<file path="config.mk">
export PLATFORM = asap7
export DESIGN_NAME = fir_coeff_sched
export DESIGN_NICKNAME = d
export VERILOG_FILES = /design/src/rtl/fir_coeff_pkg.sv /design/src/rtl/rr_arbiter.sv /design/src/rtl/fir_coeff_sched.sv
export SDC_FILE = /design/constraint.sdc
export NUM_CORES = 1
export LEC_CHECK = 0
export BUFFER_PORTS_ARGS = -buffer_cell BUFx2_ASAP7_75t_R
export CAP_MARGIN = 20
export CORE_AREA = 1.2 1.2 19.5 19.7
export CORNER = TC
export CTS_BUF_LIST = BUFx2_ASAP7_75t_R
export DETAILED_ROUTE_END_ITERATION = 16
export DIE_AREA = 0 0 20.7 20.9
export GPL_TIMING_DRIVEN = 0
export PLACE_DENSITY_LB_ADDON = 0.08
export SLEW_MARGIN = 10
export SYNTH_ARGS = -nofsm -noshare
export SYNTH_HDL_FRONTEND = slang
export SYNTH_SLANG_ARGS = --single-unit
</file>
<file path="constraint.sdc">
# times in ps, capacitances in fF
create_clock -name user_clk -period 1310 [get_ports user_clk]
set_clock_uncertainty 20 [all_clocks]
set_input_delay 196.5 -clock user_clk [delete_from_list [all_inputs] [get_ports user_clk]]
set_output_delay 196.5 -clock user_clk [all_outputs]
set_load 1 [all_outputs]
</file>
<file path="src/rtl/fir_coeff_pkg.sv">
// rtl/fir_coeff_pkg.sv - shared defaults and scheduler state encoding for fir_coeff_sched
package fir_coeff_pkg;

  localparam int NREG_DEF = 6;
  localparam int CW_DEF   = 16;
  localparam int AW_DEF   = 4;

  typedef enum logic [1:0] {
    ST_IDLE,
    ST_WR_HI,
    ST_WR_LO,
    ST_COMMIT
  } sched_state_e;

  // Index width that stays legal for a single-entry request vector.
  function automatic int idx_w(input int n);
    return (n > 1) ? $clog2(n) : 1;
  endfunction

endpackage

</file>
<file path="src/rtl/rr_arbiter.sv">
// rtl/rr_arbiter.sv - round-robin pick: first request after the last granted index, cyclic
module rr_arbiter #(
  parameter int N  = 6,
  parameter int IW = 3
) (
  input  logic [N-1:0]  req_i,
  input  logic [IW-1:0] last_i,
  output logic [N-1:0]  grant_o,
  output logic [IW-1:0] idx_o,
  output logic          valid_o
);

  int j;

  always_comb begin
    grant_o = '0;
    idx_o   = '0;
    valid_o = 1'b0;
    j       = 0;
    for (int k = 1; k <= N; k++) begin
      j = (int'(last_i) + k) % N;
      if (!valid_o && req_i[IW'(j)]) begin
        valid_o          = 1'b1;
        idx_o            = IW'(j);
        grant_o[IW'(j)]  = 1'b1;
      end
    end
  end

endmodule

</file>
<file path="src/rtl/fir_coeff_sched.sv">
// rtl/fir_coeff_sched.sv - streams changed coefficient pairs into the FIR bank and commits batches
module fir_coeff_sched
  import fir_coeff_pkg::*;
#(
  parameter int NREG = NREG_DEF,
  parameter int CW   = CW_DEF,
  parameter int AW   = AW_DEF
) (
  input  logic                 user_clk,
  input  logic                 user_rst_n,
  input  logic [32*NREG-1:0]   reg_data,
  input  logic                 reload,
  output logic [AW-1:0]        coef_addr,
  output logic [CW-1:0]        coef_data,
  output logic                 coef_valid,
  input  logic                 coef_ready,
  output logic                 coef_commit,
  output logic                 busy,
  output logic [15:0]          upd_count
);

  localparam int IW = idx_w(NREG);

  sched_state_e               state_q, state_d;
  logic [NREG-1:0][31:0]      shadow_q, shadow_d;
  logic [NREG-1:0]            reload_q, reload_d;
  logic [IW-1:0]              last_q, last_d;
  logic [IW-1:0]              idx_q, idx_d;
  logic [31:0]                word_q, word_d;
  logic [15:0]                cnt_q, cnt_d;

  logic [NREG-1:0]            pending;
  logic [NREG-1:0]            grant;
  logic [IW-1:0]              grant_idx;
  logic                       any_pend;
  logic [31:0]                sel_word;

  always_comb begin
    pending = '0;
    for (int i = 0; i < NREG; i++) begin
      pending[i] = (reg_data[32*i +: 32] != shadow_q[i]) | reload_q[i];
    end
  end

  rr_arbiter #(
    .N  (NREG),
    .IW (IW)
  ) u_arb (
    .req_i   (pending),
    .last_i  (last_q),
    .grant_o (grant),
    .idx_o   (grant_idx),
    .valid_o (any_pend)
  );

  assign sel_word = reg_data[32*int'(grant_idx) +: 32];

  always_comb begin
    state_d  = state_q;
    shadow_d = shadow_q;
    reload_d = reload_q;
    last_d   = last_q;
    idx_d    = idx_q;
    word_d   = word_q;
    cnt_d    = cnt_q;
    case (state_q)
      ST_IDLE: begin
        if (any_pend) begin
          for (int i = 0; i < NREG; i++) begin
            if (grant[i]) shadow_d[i] = reg_data[32*i +: 32];
          end
          reload_d = reload_q & ~grant;
          word_d   = sel_word;
          idx_d    = grant_idx;
          last_d   = grant_idx;
          state_d  = ST_WR_HI;
        end
      end
      ST_WR_HI: begin
        if (coef_ready) state_d = ST_WR_LO;
      end
      ST_WR_LO: begin
        if (coef_ready) begin
          cnt_d   = cnt_q + 16'd1;
          // More work queued: keep batching and defer the commit.
          state_d = any_pend ? ST_IDLE : ST_COMMIT;
        end
      end
      ST_COMMIT: state_d = ST_IDLE;
      default:   state_d = ST_IDLE;
    endcase
    if (reload) reload_d = '1;
  end

  always_comb begin
    coef_valid  = 1'b0;
    coef_commit = 1'b0;
    coef_addr   = '0;
    coef_data   = '0;
    busy        = (state_q != ST_IDLE);
    upd_count   = cnt_q;
    case (state_q)
      ST_WR_HI: begin
        coef_valid = 1'b1;
        coef_addr  = AW'(2 * int'(idx_q));
        coef_data  = CW'(word_q[31:16]);
      end
      ST_WR_LO: begin
        coef_valid = 1'b1;
        coef_addr  = AW'(2 * int'(idx_q) + 1);
        coef_data  = CW'(word_q[15:0]);
      end
      ST_COMMIT: coef_commit = 1'b1;
      default: ;
    endcase
  end

  always_ff @(posedge user_clk or negedge user_rst_n) begin
    if (!user_rst_n) begin
      state_q  <= ST_IDLE;
      shadow_q <= '0;
      reload_q <= '0;
      last_q   <= IW'(NREG - 1);
      idx_q    <= '0;
      word_q   <= '0;
      cnt_q    <= '0;
    end else begin
      state_q  <= state_d;
      shadow_q <= shadow_d;
      reload_q <= reload_d;
      last_q   <= last_d;
      idx_q    <= idx_d;
      word_q   <= word_d;
      cnt_q    <= cnt_d;
    end
  end

endmodule

</file>
# Word-level counts from Yosys, hierarchy flattened
# Cells that the tools add are included.
classes:
  add_sub_neg: 8
  div_mod_pow: 6
  order_cmp: 12
  eq_ne: 12
  shift: 1
  muxes: 60
  bitwise_logic: 13
  n_reduce_logical: 31
op_table:
  columns: ["cell", "count"]
  rows:
  - ["32-bit by 4-bit remainder unit with 32-bit output, second input constant", 6]
  - ["32-bit inequality test", 6]
  - ["192-bit by 9-bit variable part select with 32-bit output", 1]
  - ["6-bit two-way mux", 9]
  - ["16-bit case mux with 2 select lines", 1]
  - ["3-bit by 5-bit < comparator with 1-bit output, second input constant", 6]
  - ["6-bit OR", 5]
  - ["1-bit two-way mux", 26]
  - ["3-bit AND reduction", 7]
  - ["1-bit binary-select mux with 3-bit select", 6]
  - ["1-bit demux with 3-bit select", 6]
  - ["3-bit by 1-bit >= comparator with 1-bit output, second input constant", 6]
  - ["3-bit two-way mux", 6]
  - ["16-bit by 1-bit adder with 16-bit output, second input constant", 1]
  - ["3-bit by 3-bit adder with 4-bit output, second input constant", 3]
  - ["1-bit logical AND", 11]
  - ["3-bit by 2-bit adder with 4-bit output, second input constant", 2]
  - ["2-bit two-way mux", 4]
  - ["2-bit case mux with 4 select lines", 1]
  - ["4-bit case mux with 2 select lines", 1]
  - ["6-bit AND", 1]
  - ["2-bit inequality test, second input constant", 3]
  - ["6-bit inverter", 1]
  - ["1-bit OR", 6]
  - ["other kinds (9)", 18]
totals:
  register_bits: 254
  input_bits: 196
  output_inout_bits: 39
  word_cells: 155

# Depth between registers and ports, before layout
# Gate-level depths: netlist (run 1).
logic_depth:
  ltp_word: 26
  ltp_mapped: 17
  depth_no_buf: 13

# Modules after synthesis
# From an unflattened synthesis (run 1), not the netlist that was laid out.
unflattened:
  cells_unflattened: 1597
  hier_area_um2: 230.379
modules_own_cells:
  columns: ["module", "n_inst", "cells_each", "area_each_um2", "seq_area_each_um2"]
  rows:
  - ["fir_coeff_sched", 1, 1470, 216.921, 95.907]
  - ["rr_arbiter", 1, 127, 13.457, 0.000]

# Worst setup path after synthesis (run 1)
# No wires, ideal clock.
synth_path:
  kind: "input -> register"
  from: "input reg_data[31]"
  to: "register word_q[24]"
  setup_ps: 22.4
  arrival_ps: 648.1
  required_time_ps: 1267.6
  setup_slack_ps: 619.4
  cell_stages: 16
  path_cell_list: "BUFx3 -> OA22x2 -> AND5x1 -> AND4x1 -> AND4x1 -> AO221x1 -> AND4x2 -> OA21x2 -> AND4x2 -> AO222x2 -> AO21x1 -> BUFx6f -> BUFx2 -> AOI211x1 -> AO21x1 -> AOI21x1"
synth_via:
  elab_chain_cells: 22
  elab_cells_between_ends: 44
  classes_between: "eq/ne: 1; shift: 1; mux: 30; bitwise: 1; reduce/logical: 11"
synth_lines:
  columns: ["item", "line_no", "source"]
  rows:
  - ["start: declaration", "fir_coeff_sched.sv:11", "input logic [32*NREG-1:0] reg_data,"]
  - ["32-bit inequality test (*)", "fir_coeff_sched.sv:41", "pending[i] = (reg_data[32*i +: 32] != shadow_q[i]) | reload_q[i];"]
  - ["1-bit OR (*)", "fir_coeff_sched.sv:41", null]
  - ["1-bit binary-select mux with 3-bit select", "rr_arbiter.sv:22", "if (!valid_o && req_i[IW'(j)]) begin"]
  - ["1-bit two-way mux (not written as such) (2 in a row)", "rr_arbiter.sv:22", null]
  - ["1-bit two-way mux", "rr_arbiter.sv:22", null]
  - ["1-bit zero test", "rr_arbiter.sv:22", null]
  - ["1-bit logical AND", "rr_arbiter.sv:22", null]
  - ["1-bit two-way mux", "rr_arbiter.sv:22", null]
  - ["[... 5 more ...]", null, null]
  - ["1-bit two-way mux", "rr_arbiter.sv:22", null]
  - ["1-bit zero test", "rr_arbiter.sv:22", null]
  - ["1-bit logical AND", "rr_arbiter.sv:22", null]
  - ["1-bit two-way mux", "rr_arbiter.sv:22", null]
  - ["1-bit zero test", "rr_arbiter.sv:22", null]
  - ["1-bit logical AND", "rr_arbiter.sv:22", null]
  - ["3-bit two-way mux / 1-bit two-way mux (equally long branches)", "rr_arbiter.sv:22", null]
  - ["192-bit by 9-bit variable part select with 32-bit output / 2-bit AND reduction (equally long branches)", null, null]
  - ["end signal: assignment", "fir_coeff_sched.sv:133", "word_q <= word_d;"]
  - ["end: declaration", "fir_coeff_sched.sv:29", "logic [31:0] word_q, word_d;"]
# Mark *: on every way between the ends. The rest lies on a longest branch, timed or not. The select of a mux whose other input is x is not followed.
# A chain may end at the register's enable or synchronous reset.

# Worst setup path after layout (run 1)
layout_path:
  from: "input reg_data[148]"
  to: "register word_q[15]"
# The elaborated chain is that of the path after synthesis.

==> flow_metrics.tcl, run 1 <==
set metrics [dict create \
    htree_levels 4 \
    p_leak_nw 169 \
    cts_setup_buffers 0 \
    gp_congestion 0.676 \
    area_growth_pct 15.7 \
    power.density_nw_per_um2 5090 \
    cts_tree "done" \
    num_rows 67 \
    synth_xor_xnor_area_share_pct 6.66 \
    grt_max_degree 69 \
    grt_first_pass_wirelength_um 8980 \
    firstDrtPassIters 4 \
    synth_top_area_cell "DFFASRHQNx1" \
    setup_violations 0 \
    r2r-start "shadow_q[116]" \
    top_layer "M6" \
    routedWlPerCell_um 2.93 \
    synth_compound_area_share_pct 29.6 \
    core_um2 330 \
    clockRootBuffer "BUFx2" \
    die_y_um 20.9 \
    min_path_type "register to register" \
    clk-insertion-delay-late_ps 98 \
    worstSetupStartpoint "reg_data[148]" \
    max_freq_ghz 1.45 \
    clock_sinks 189 \
    hold_violations 0 \
    crit_path_cell_trace "BUFx2 > OR4x1 > OR5x1 > NOR3x1 > AO32x1 > AOI211x1 > OA222x2 > AOI21x1 > AND3x2 > OR4x2 > BUFx6f > BUFx2 > AND3x1 > AOI21x1 > AO21x1 > AOI21x1" \
    port_buffers 230 \
    vias 18100 \
    synthCells 1522 \
    dpl.hpwl_um 5010 \
    cts_resized 0 \
    min_period_ps 689 \
    postSynthAreaPerCell_um2 0.138 \
    gr-usage-all-layers_pct 16.7 \
    dpl-instance-area_um2 240 \
    crit_end "word_q[15]" \
    wl_um 6170 \
    worstPathArrival_ps 741 \
    reg2reg_depth 15 \
    tightest_slew_ps 139 \
    slowest_stage "OR5x1" \
    worstSetupStartpointType "input port" \
    syn_area_um2 210 \
    yosys-top-cells-area "DFFASRHQNx1, NAND2x1, OA21x2, XOR2x2, AO21x1" \
    start_util_pct 63.5 \
    slew_headroom_pct 56.6 \
    ys_warn_count 1 \
    r2r_slack_ps 668 \
    async_flop_share_pct 100 \
    crit_top_cell "AOI21x1" \
    grt_pass1_vias 15600 \
    fillerInstances 1788 \
    synth_seq_cells 189 \
    clock_path_buffers 2 \
    synth-simple-area-share_pct 24.0 \
    ys_types 46 \
    crit_type "input port to register" \
    worst-endpoint-required_ps 1362 \
    fin_nets 2157 \
    irDropWorstVdd_mv 1.80 \
    tns_ps 0 \
    clk_pin_slew_ps 54 \
    hold_buffers 0 \
    drc_errors 0 \
    drt-m2-wl_um 1820 \
    grt_overflow 0 \
    yosysMostFrequentCell "DFFASRHQNx1" \
    cts_buffers 17 \
    drt.antenna.violating_nets 0 \
    ys_top_cells_by_count "DFFASRHQNx1, NAND2x1, AO21x1, OA21x2, AND3x1" \
    ios 235 \
    die_w_um 20.7 \
    seq_area_frac_synth_pct 34.2 \
    drv_slew 0 \
    dr.first_iter.drc_count 508 \
    final_util_pct 73.5 \
    synth-main-ff-cell "DFFASRHQNx1" \
    outcome "finished, final reports clean" \
    rsz0062_at_grt "no" \
    yosys.area_share.adder_pct 0 \
    cp_max_fo 10 \
    drt-vias-per-instance 8.58 \
    fin_area_um2 243 \
    synth_top_area_share_pct 34.2 \
    m3_length_um 2850 \
    synth_comb_area_leader "compound AO/OA/AOI/OAI gates" \
    reg2reg_to "word_q[15]" \
    die_area_um2 433 \
    antenna_cells 0 \
    route.m4.wl_um 1240 \
    crit_path_max_incr_delay_ps 55 \
    drive_above_1_share_pct 38.0 \
    maxCapViolations 0 \
    post-route-period-util_pct 52.6 \
    cp-end-kind "register" \
]
-- worst min path at each step --
stage,from,to,slack (ps),cells past startpoint
2_1_floorplan,reload_q[5],reload_q[5],33,1
3_3_place_gp,reload_q[5],reload_q[5],36,1
3_5_place_dp,reload_q[5],reload_q[5],35,1
4_1_cts,reload_q[5],reload_q[5],34,1
5_1_grt,reload_q[5],reload_q[5],36,1
6_report,reload_q[5],reload_q[5],35,1
-- cell type report --
cell class / count / area [um2] / share of cell area [%]
multi-input combinational: 1164 / 126 / 52.1
sequential: 189 / 71.6 / 29.5
timing repair buffer: 232 / 17.7 / 7.30
buffer: 100 / 8.73 / 3.60
tie: 189 / 8.27 / 3.41
tap: 134 / 3.91 / 1.61
inverter: 68 / 2.97 / 1.23
clock inverter: 14 / 1.84 / 0.757
clock buffer: 18 / 1.31 / 0.541
-- power by group --
part / internal, W / total, W / switching (W)
logic: 0.000386 / 0.000778 / 0.000392
registers: 0.000286 / 0.000369 / 0.0000836
clock network: 0.0000209 / 0.0000887 / 0.0000678
total: 0.000692 / 0.00124 / 0.000544
-- stage by stage --
step | hold slack, ps | worst slack [ps] | cells | total power [W]
4_1_cts | 33.6 | 637 | 2108 | 0.00122
3_3_place_gp | 35.7 | 538 | 2074 | 0.00113
5_1_grt | 36.2 | 623 | 2108 | 0.00127
3_5_place_dp | 35.4 | 538 | 2076 | 0.00114
6_report | 35.5 | 621 | 2108 | 0.00124
2_1_floorplan | 32.5 | 619 | 1710 | 0.000998
-- sequential cells by signal (all words and copies together) (netlist names) --
signal	flops
shadow_q	128
state_q	2
word_q	32
idx_q	2
last_q	3
upd_count	16
reload_q	6
-- logic make-up (layout without fill, tap and decap cells) --
group | after synthesis | after routing
simple gates | 547 | 547
compound gates | 530 | 530
flops | 189 | 189
buf+inv | 168 | 432
xor+xnor | 87 | 87
other cells | 1 | 189
-- layout by cell type (no fill, tap or decap), types with 22 or more instances in the layout --
master         n
AND3x1       102
AND4x1        49
OA21x2       130
TIEHIx1      189
OR2x2         27
OR3x1         22
AND2x2        70
NOR2x1        53
INVx1         68
BUFx3         26
OA211x2       41
DFFASRHQNx1  189
AND5x1        35
AOI22x1       25
XOR2x2        73
NAND2x1      161
AOI211x1      55
AOI21x1       77
BUFx2        310
AO21x1       130
-- per-layer routing --
metal	GRT usage, %	vias to the layer above
M1	-	6212
M2	38.3	9595
M3	32.6	2012
M4	6.76	254
M5	4.67	10
M6	0	0
M7	0	-
-- worst max-delay path, delay by kind of cell --
kind | cells | cell delay, ps
AO/OA/AOI/OAI | 7 | 212
AND/OR/NAND/NOR | 6 | 237
buffers and inverters | 3 | 83
(Power assumes the default switching activity.)
==> run 2: changes to the inputs <==
--- a/config.mk
+++ b/config.mk
@@ -5,13 +5,14 @@
 export SDC_FILE = /design/constraint.sdc
 export NUM_CORES = 1
 export LEC_CHECK = 0
+export ABC_AREA = 1
 export BUFFER_PORTS_ARGS = -buffer_cell BUFx2_ASAP7_75t_R
 export CAP_MARGIN = 20
-export CORE_AREA = 1.2 1.2 19.5 19.7
+export CORE_AREA = 1.2 1.2 21.4 21.6
 export CORNER = TC
 export CTS_BUF_LIST = BUFx2_ASAP7_75t_R
 export DETAILED_ROUTE_END_ITERATION = 16
-export DIE_AREA = 0 0 20.7 20.9
+export DIE_AREA = 0 0 22.6 22.8
 export GPL_TIMING_DRIVEN = 0
 export PLACE_DENSITY_LB_ADDON = 0.08
 export SLEW_MARGIN = 10
==> constraint.sdc (replaced) <==
# times in ps, capacitances in fF
create_clock -name user_clk -period 720 [get_ports user_clk]
set_clock_uncertainty 20 [all_clocks]
set_input_delay 108 -clock user_clk [delete_from_list [all_inputs] [get_ports user_clk]]
set_output_delay 108 -clock user_clk [all_outputs]
set_load 1 [all_outputs]
==> run 2 against run 1 <==
Net effect:
- setup slack got worse by 520 ps
- via count is 4.0% higher
- worst hold slack worse by 24 ps
- critical path depth is 3 higher
- critical path type is now register to register
- clock power rose by 72%
- sequential power increased by 83%
- routed wire length up 6.4%
==> flow_metrics.tcl, run 2 <==
set metrics [dict create \
    outcome "finished, final reports clean" \
    crit_type "register to register" \
    worstSetupStartpointType "register" \
    drc_errors 0 \
    reg2reg_depth 19 \
    crit_path_cell_trace "INVx1 > NOR2x1 > NOR2x2 > AND2x2 > NOR2x2 > INVx1 > AO21x1 > NAND2x1 > OAI21x1 > NAND3x2 > NOR2x1 > NAND2x1 > NAND2x1 > BUFx6f > BUFx4f > OAI21x1 > NAND2x1 > AOI21x1 > OAI21x1" \
    cp_max_fo 10 \
    crit_buf_inv 4 \
    clock_sinks 189 \
    yosysMostFrequentCell "NAND2x1" \
    power.density_nw_per_um2 11400 \
    seq_area_frac_synth_pct 29.1 \
    pwr-share-comb_pct 74.7 \
    grt_overflow 0 \
    cts_buffers 17 \
    p_seq_share_pct 20.7 \
    htree_levels 4 \
    r2r-start "last_q[2]" \
    area_growth_pct 16.9 \
    internal-power_w 0.00154 \
    hold_start "reg_data[27]" \
    dr.first_iter.drc_count 267 \
    antenna_cells 0 \
    use_m2_pct 36.1 \
    gp_congestion 0.642 \
    crit_path_max_incr_delay_ps 82 \
    tns_ps 0 \
    p_switching_w 0.00174 \
    wl_um 6570 \
    ys_types 38 \
    path_depth 19 \
    p_clk_share_pct 4.7 \
    slew_headroom_pct 52.2 \
    worst-endpoint-required_ps 783 \
    fin_nets 2582 \
    cts_setup_buffers 0 \
    die_area_um2 515 \
    worstPathArrival_ps 687 \
    port_buffers 217 \
    ys_warn_count 1 \
    reg2reg_to "word_q[22]" \
    synth-main-ff-cell "DFFASRHQNx1" \
    fillerInstances 2188 \
    vias 18800 \
    final_cell_mix "BUFx2, NAND2x1, OAI21x1" \
    path_delay_family "simple AND/OR/NAND/NOR gates" \
    regMostFlops "shadow_q" \
    rsz0062_at_grt "no" \
    synth_seq_cells 189 \
    final_common_cell "BUFx2" \
    die_y_um 22.8 \
    maxCapViolations 0 \
    max_freq_ghz 1.60 \
    grt_first_pass_wirelength_um 9720 \
    die_w_um 22.6 \
    clk-insertion-delay-late_ps 106 \
    num_rows 75 \
    grt_pass1_vias 16900 \
    postSynthAreaPerCell_um2 0.135 \
    drv_slew 0 \
    gr-usage-all-layers_pct 15.4 \
    clk_pin_slew_ps 48 \
    cts_tree "done" \
    drive_above_1_share_pct 31.6 \
    core_um2 408 \
    hold_depth 3 \
    crit_top_cell "NAND2x1" \
    synth_top_area_share_pct 29.1 \
    firstDrtPassIters 6 \
    async_flop_share_pct 100 \
    hold_violations 0 \
    ys_top_cells_by_count "NAND2x1, OAI21x1, DFFASRHQNx1" \
    drt-vias-per-instance 7.38 \
    top_usage_layer "M2" \
    p_leak_nw 200 \
    power_w 0.00328 \
    r2r_slack_ps 97 \
    dpl.hpwl_um 5470 \
    start_util_pct 60.4 \
    grt_use_m3_pct 29.8 \
    grt_max_degree 68 \
    slowest_stage "DFFASRHQNx1" \
    post-route-period-util_pct 86.6 \
    largest_reg_flops 128 \
    clockRootBuffer "BUFx2" \
    tightest_slew_ps 153 \
    synthCells 1827 \
    yosys-top-cells-area "DFFASRHQNx1, OAI21x1, NAND2x1, XOR2x2, NOR2x1" \
    ios 235 \
    drt.antenna.violating_nets 0 \
    whs_endpoint "shadow_q[27]" \
    swShare_pct 53.0 \
    min_path_type "input port to register" \
    min_period_ps 623 \
    grt_use_m4_pct 5.29 \
    irDropWorstVdd_mv 4.67 \
    clock_path_buffers 2 \
    routedWlPerCell_um 2.58 \
    setup_violations 0 \
    cp-end-kind "register" \
    syn_area_um2 246 \
    synth_top_area_cell "DFFASRHQNx1" \
]
run 2: worst max-delay path by stage:
stage,startpoint,to,slack (ps)
after global routing,last_q[2],word_q[24],81
after CTS,last_q[2],word_q[24],113
after global placement,reg_data[116],word_q[19],76
final,last_q[2],word_q[22],97
after floorplan,reg_data[29],word_q[13],159
after detailed placement,reg_data[98],word_q[19],69
run 2: timing repair:
item,CTS,global route
hold buffers,114,19
resized for setup,0,0
endpoints found under the setup margin,0,0
endpoints found under the hold margin,174,25
run 2: layout make-up:
class                           count  area [um2]  share of cell area (%)
Multi-Input combinational cell   1395         157                    54.5
Sequential cell                   189        71.6                    24.9
Timing Repair Buffer              352        26.5                    9.19
Buffer                            113        12.0                    4.18
Tie cell                          189        8.27                    2.87
Inverter                          129        5.74                    1.99
Tap cell                          150        4.37                    1.52
Clock inverter                     15        1.41                   0.491
Clock buffer                       17        1.24                   0.430
run 2: stage by stage:
step	setup WS, ps	util (%)	cells	hold WS [ps]	instance area (um2)
after floorplan	159	-	2015	33.5	255
after global placement	75.8	67.4	2382	35.5	275
after detailed placement	69.1	67.6	2384	35.6	276
after CTS	113	70.3	2530	0.0258	287
after global routing	81.1	70.6	2549	0.241	288
final	96.6	70.6	2549	11.1	288
run 2: cell families (layout without fill, tap and decap cells):
| group | Yosys count | in the layout | share of synthesized area (%) |
|---|---|---|---|
| xor+xnor | 163 | 163 | 10.6 |
| compound gates | 435 | 435 | 20.7 |
| flops | 189 | 189 | 29.1 |
| simple gates | 797 | 797 | 32.4 |
| other cells | 1 | 189 | 0.0178 |
| buf+inv | 242 | 626 | 7.22 |
run 2: per-layer routing:
layer / share of wire (%) / wire, um
M7: 0 / 0
M6: 0.17 / 11
M5: 3.9 / 257
M4: 15 / 971
M3: 48 / 3130
M2: 33 / 2200
run 2: tightest hold or removal path: stages:
cell and delay, ps:
BUFx2 23, NAND2x1 17, OAI21x1 8
run 2: power by group through the flow:
stage,logic [W],clock network (W),registers (W)
2_1_floorplan,0.00208,0,0.000672
3_3_place_gp,0.00238,0,0.000686
3_5_place_dp,0.00241,0,0.000689
4_1_cts,0.00243,0.000153,0.000677
5_1_grt,0.00253,0.000163,0.000688
6_report,0.00245,0.000153,0.000677
==> run 3: changes to the inputs <==
--- a/config.mk
+++ b/config.mk
@@ -8,11 +8,11 @@
 export ABC_AREA = 1
 export BUFFER_PORTS_ARGS = -buffer_cell BUFx2_ASAP7_75t_R
 export CAP_MARGIN = 20
-export CORE_AREA = 1.2 1.2 21.4 21.6
+export CORE_AREA = 1 1 21.2 21.4
 export CORNER = TC
 export CTS_BUF_LIST = BUFx2_ASAP7_75t_R
 export DETAILED_ROUTE_END_ITERATION = 16
-export DIE_AREA = 0 0 22.6 22.8
+export DIE_AREA = 0 0 22.2 22.4
 export GPL_TIMING_DRIVEN = 0
 export PLACE_DENSITY_LB_ADDON = 0.08
 export SLEW_MARGIN = 10
==> constraint.sdc (replaced) <==
# times in ps, capacitances in fF
create_clock -name user_clk -period 680 [get_ports user_clk]
set_clock_uncertainty 20 [all_clocks]
set_input_delay 102 -clock user_clk [delete_from_list [all_inputs] [get_ports user_clk]]
set_output_delay 102 -clock user_clk [all_outputs]
set_load 1 [all_outputs]
==> run 3 against run 2 <==
Net effect:
- largest power group unchanged
- final area is 2.0% higher
- non-clock buffer count is 71 higher
- clock power is 11% higher
- utilization is 1.4 points higher
- combinational power is 6% higher
- critical endpoint is now word_q[23]
- worst hold slack worse by 0.78 ps
- register-to-register slack worse by 31 ps
- highest routed layer is now M7
- routed wire length is 1.9% higher
- first-iteration DRC count is 36% higher
- critical path type unchanged
- total power is 6.5% higher
==> flow_metrics.tcl, run 3 (synthesized netlist as in run 2, its figures left out) <==
set metrics [dict create \
    outcome "finished, final reports clean" \
    cts_tree "done" \
    routedWlPerCell_um 2.56 \
    drc_errors 0 \
    clock_sinks 189 \
    gp_congestion 0.648 \
    drt.antenna.violating_nets 0 \
    clk_pin_slew_ps 55 \
    slew_headroom_pct 63.2 \
    max_freq_ghz 1.63 \
    irDropWorstVdd_mv 4.11 \
    dp_cells 2385 \
    p_leak_nw 206 \
    num_rows 75 \
    drt-m2-wl_um 2160 \
    clk-insertion-delay-late_ps 107 \
    final_common_cell "BUFx2" \
    route.m4.wl_um 987 \
    die_area_um2 497 \
    crit_type "register to register" \
    final_util_pct 72.1 \
    gr-usage-all-layers_pct 16.2 \
    grt_first_pass_wirelength_um 9730 \
    core_um2 408 \
    clockRootBuffer "BUFx2" \
    grt_max_degree 63 \
    grt_pass1_vias 17300 \
    final_cells 2620 \
    hold_violations 0 \
    min_path_type "input port to register" \
    worst-endpoint-required_ps 745 \
    tightest_slew_ps 118 \
    cp_max_fo 10 \
    dr.first_iter.drc_count 364 \
    start_util_pct 60.4 \
    fin_nets 2653 \
    tns_ps 0 \
    ios 235 \
    fillerInstances 2114 \
    worst_hold_slack_ps 10.3 \
    rsz0062_at_grt "no" \
    die_w_um 22.2 \
    setup_violations 0 \
    regMostFlops "shadow_q" \
    area_growth_pct 19.3 \
    post-route-period-util_pct 90.4 \
    worstPathArrival_ps 680 \
    wl_um 6700 \
    power.density_nw_per_um2 11900 \
    vias 19400 \
    grt_overflow 0 \
    final_cell_mix "BUFx2, NAND2x1, OAI21x1" \
    firstDrtPassIters 4 \
    cp-end-kind "register" \
    worstSetupStartpointType "register" \
    cts_buffers 17 \
    htree_levels 4 \
    port_buffers 217 \
    maxCapViolations 0 \
    m3_length_um 3310 \
    die_y_um 22.4 \
    drt-vias-per-instance 7.40 \
    drv_slew 0 \
    dpl.hpwl_um 5430 \
    clock_path_buffers 2 \
    largest_reg_flops 128 \
    drive_above_1_share_pct 33.6 \
    min_period_ps 615 \
    antenna_cells 0 \
]
==> run 3: changes by cell type in the layout (fill, tap and decap cells not counted), sizes merged <==
cell / change
BUF: +71
==> run 3: final cells by class <==
class                      instances  area, um2  share of cell area [%]
multi-input combinational       1395        157                    53.4
sequential                       189       71.6                    24.4
timing repair buffer             423       32.1                    10.9
buffer                           113       12.0                    4.10
tie                              189       8.27                    2.81
inverter                         129       5.74                    1.95
tap                              150       4.37                    1.49
clock inverter                    15       1.60                   0.546
clock buffer                      17       1.24                   0.422
==> run 3: final timing paths <==
check,from,cells after the start,end,slack (ps)
max reg2reg,shadow_q[65],20,word_q[23],65
max,shadow_q[65],20,word_q[23],65
min in group asynchronous,user_rst_n,5,last_q[2],25
min,reg_data[176],5,word_q[16],10
min reg2reg,reload_q[4],1,reload_q[4],35
max in group asynchronous,user_rst_n,7,shadow_q[47],481
==> run 3: per-layer routing <==
layer | vias to the layer above | share of wire (%) | GRT usage [%]
M7 | - | 0.10 | 0.146
M6 | 2 | 0 | 0
M5 | 4 | 3.4 | 4.39
M4 | 192 | 15 | 5.41
M3 | 1486 | 49 | 32.3
M2 | 10700 | 32 | 37.2
M1 | 7029 | - | -
==> run 3: timing repair <==
action                    in CTS  in global routing
hold endpoints to repair     199                 62
setup buffers                  0                  0
hold buffers                 141                 62
==> run 3: critical path, cell delays in order, from the launching register on <==
cell and delay [ps]:
DFFASRHQNx1 83, XOR2x2 37, NAND2x1 14, NOR2x1 15, NAND2x1 15, NOR2x1 16, NAND2x1 25, OAI21x1 15
NAND2x1 28, AOI21x1 19, NAND2x2 29, NOR2x2 24, NAND3x2 29, NOR2x2 26, NAND3x1 24, BUFx3 39
BUFx2 52, NAND3x1 20, NAND2x1 23, OAI21x1 15, OAI21x1 14
==> run 3: stage by stage <==
| stage | power [W] | setup WS [ps] | cell area [um2] |
|---|---|---|---|
| finish | 0.00349 | 65.2 | 294 |
| global route | 0.00360 | 49.1 | 294 |
| CTS | 0.00346 | 76.1 | 289 |
| detailed placement | 0.00328 | 35.2 | 276 |
| global placement | 0.00325 | 39.0 | 275 |
| floorplan | 0.00291 | 125 | 255 |
==> run 3: report_power, final <==
part / internal [W] / switching (W) / total [W] / leakage, nW
sequential: 0.000562 / 0.000155 / 0.000717 / 32.8
clock: 0.0000382 / 0.000132 / 0.000170 / 2.84
combinational: 0.00104 / 0.00156 / 0.00260 / 170
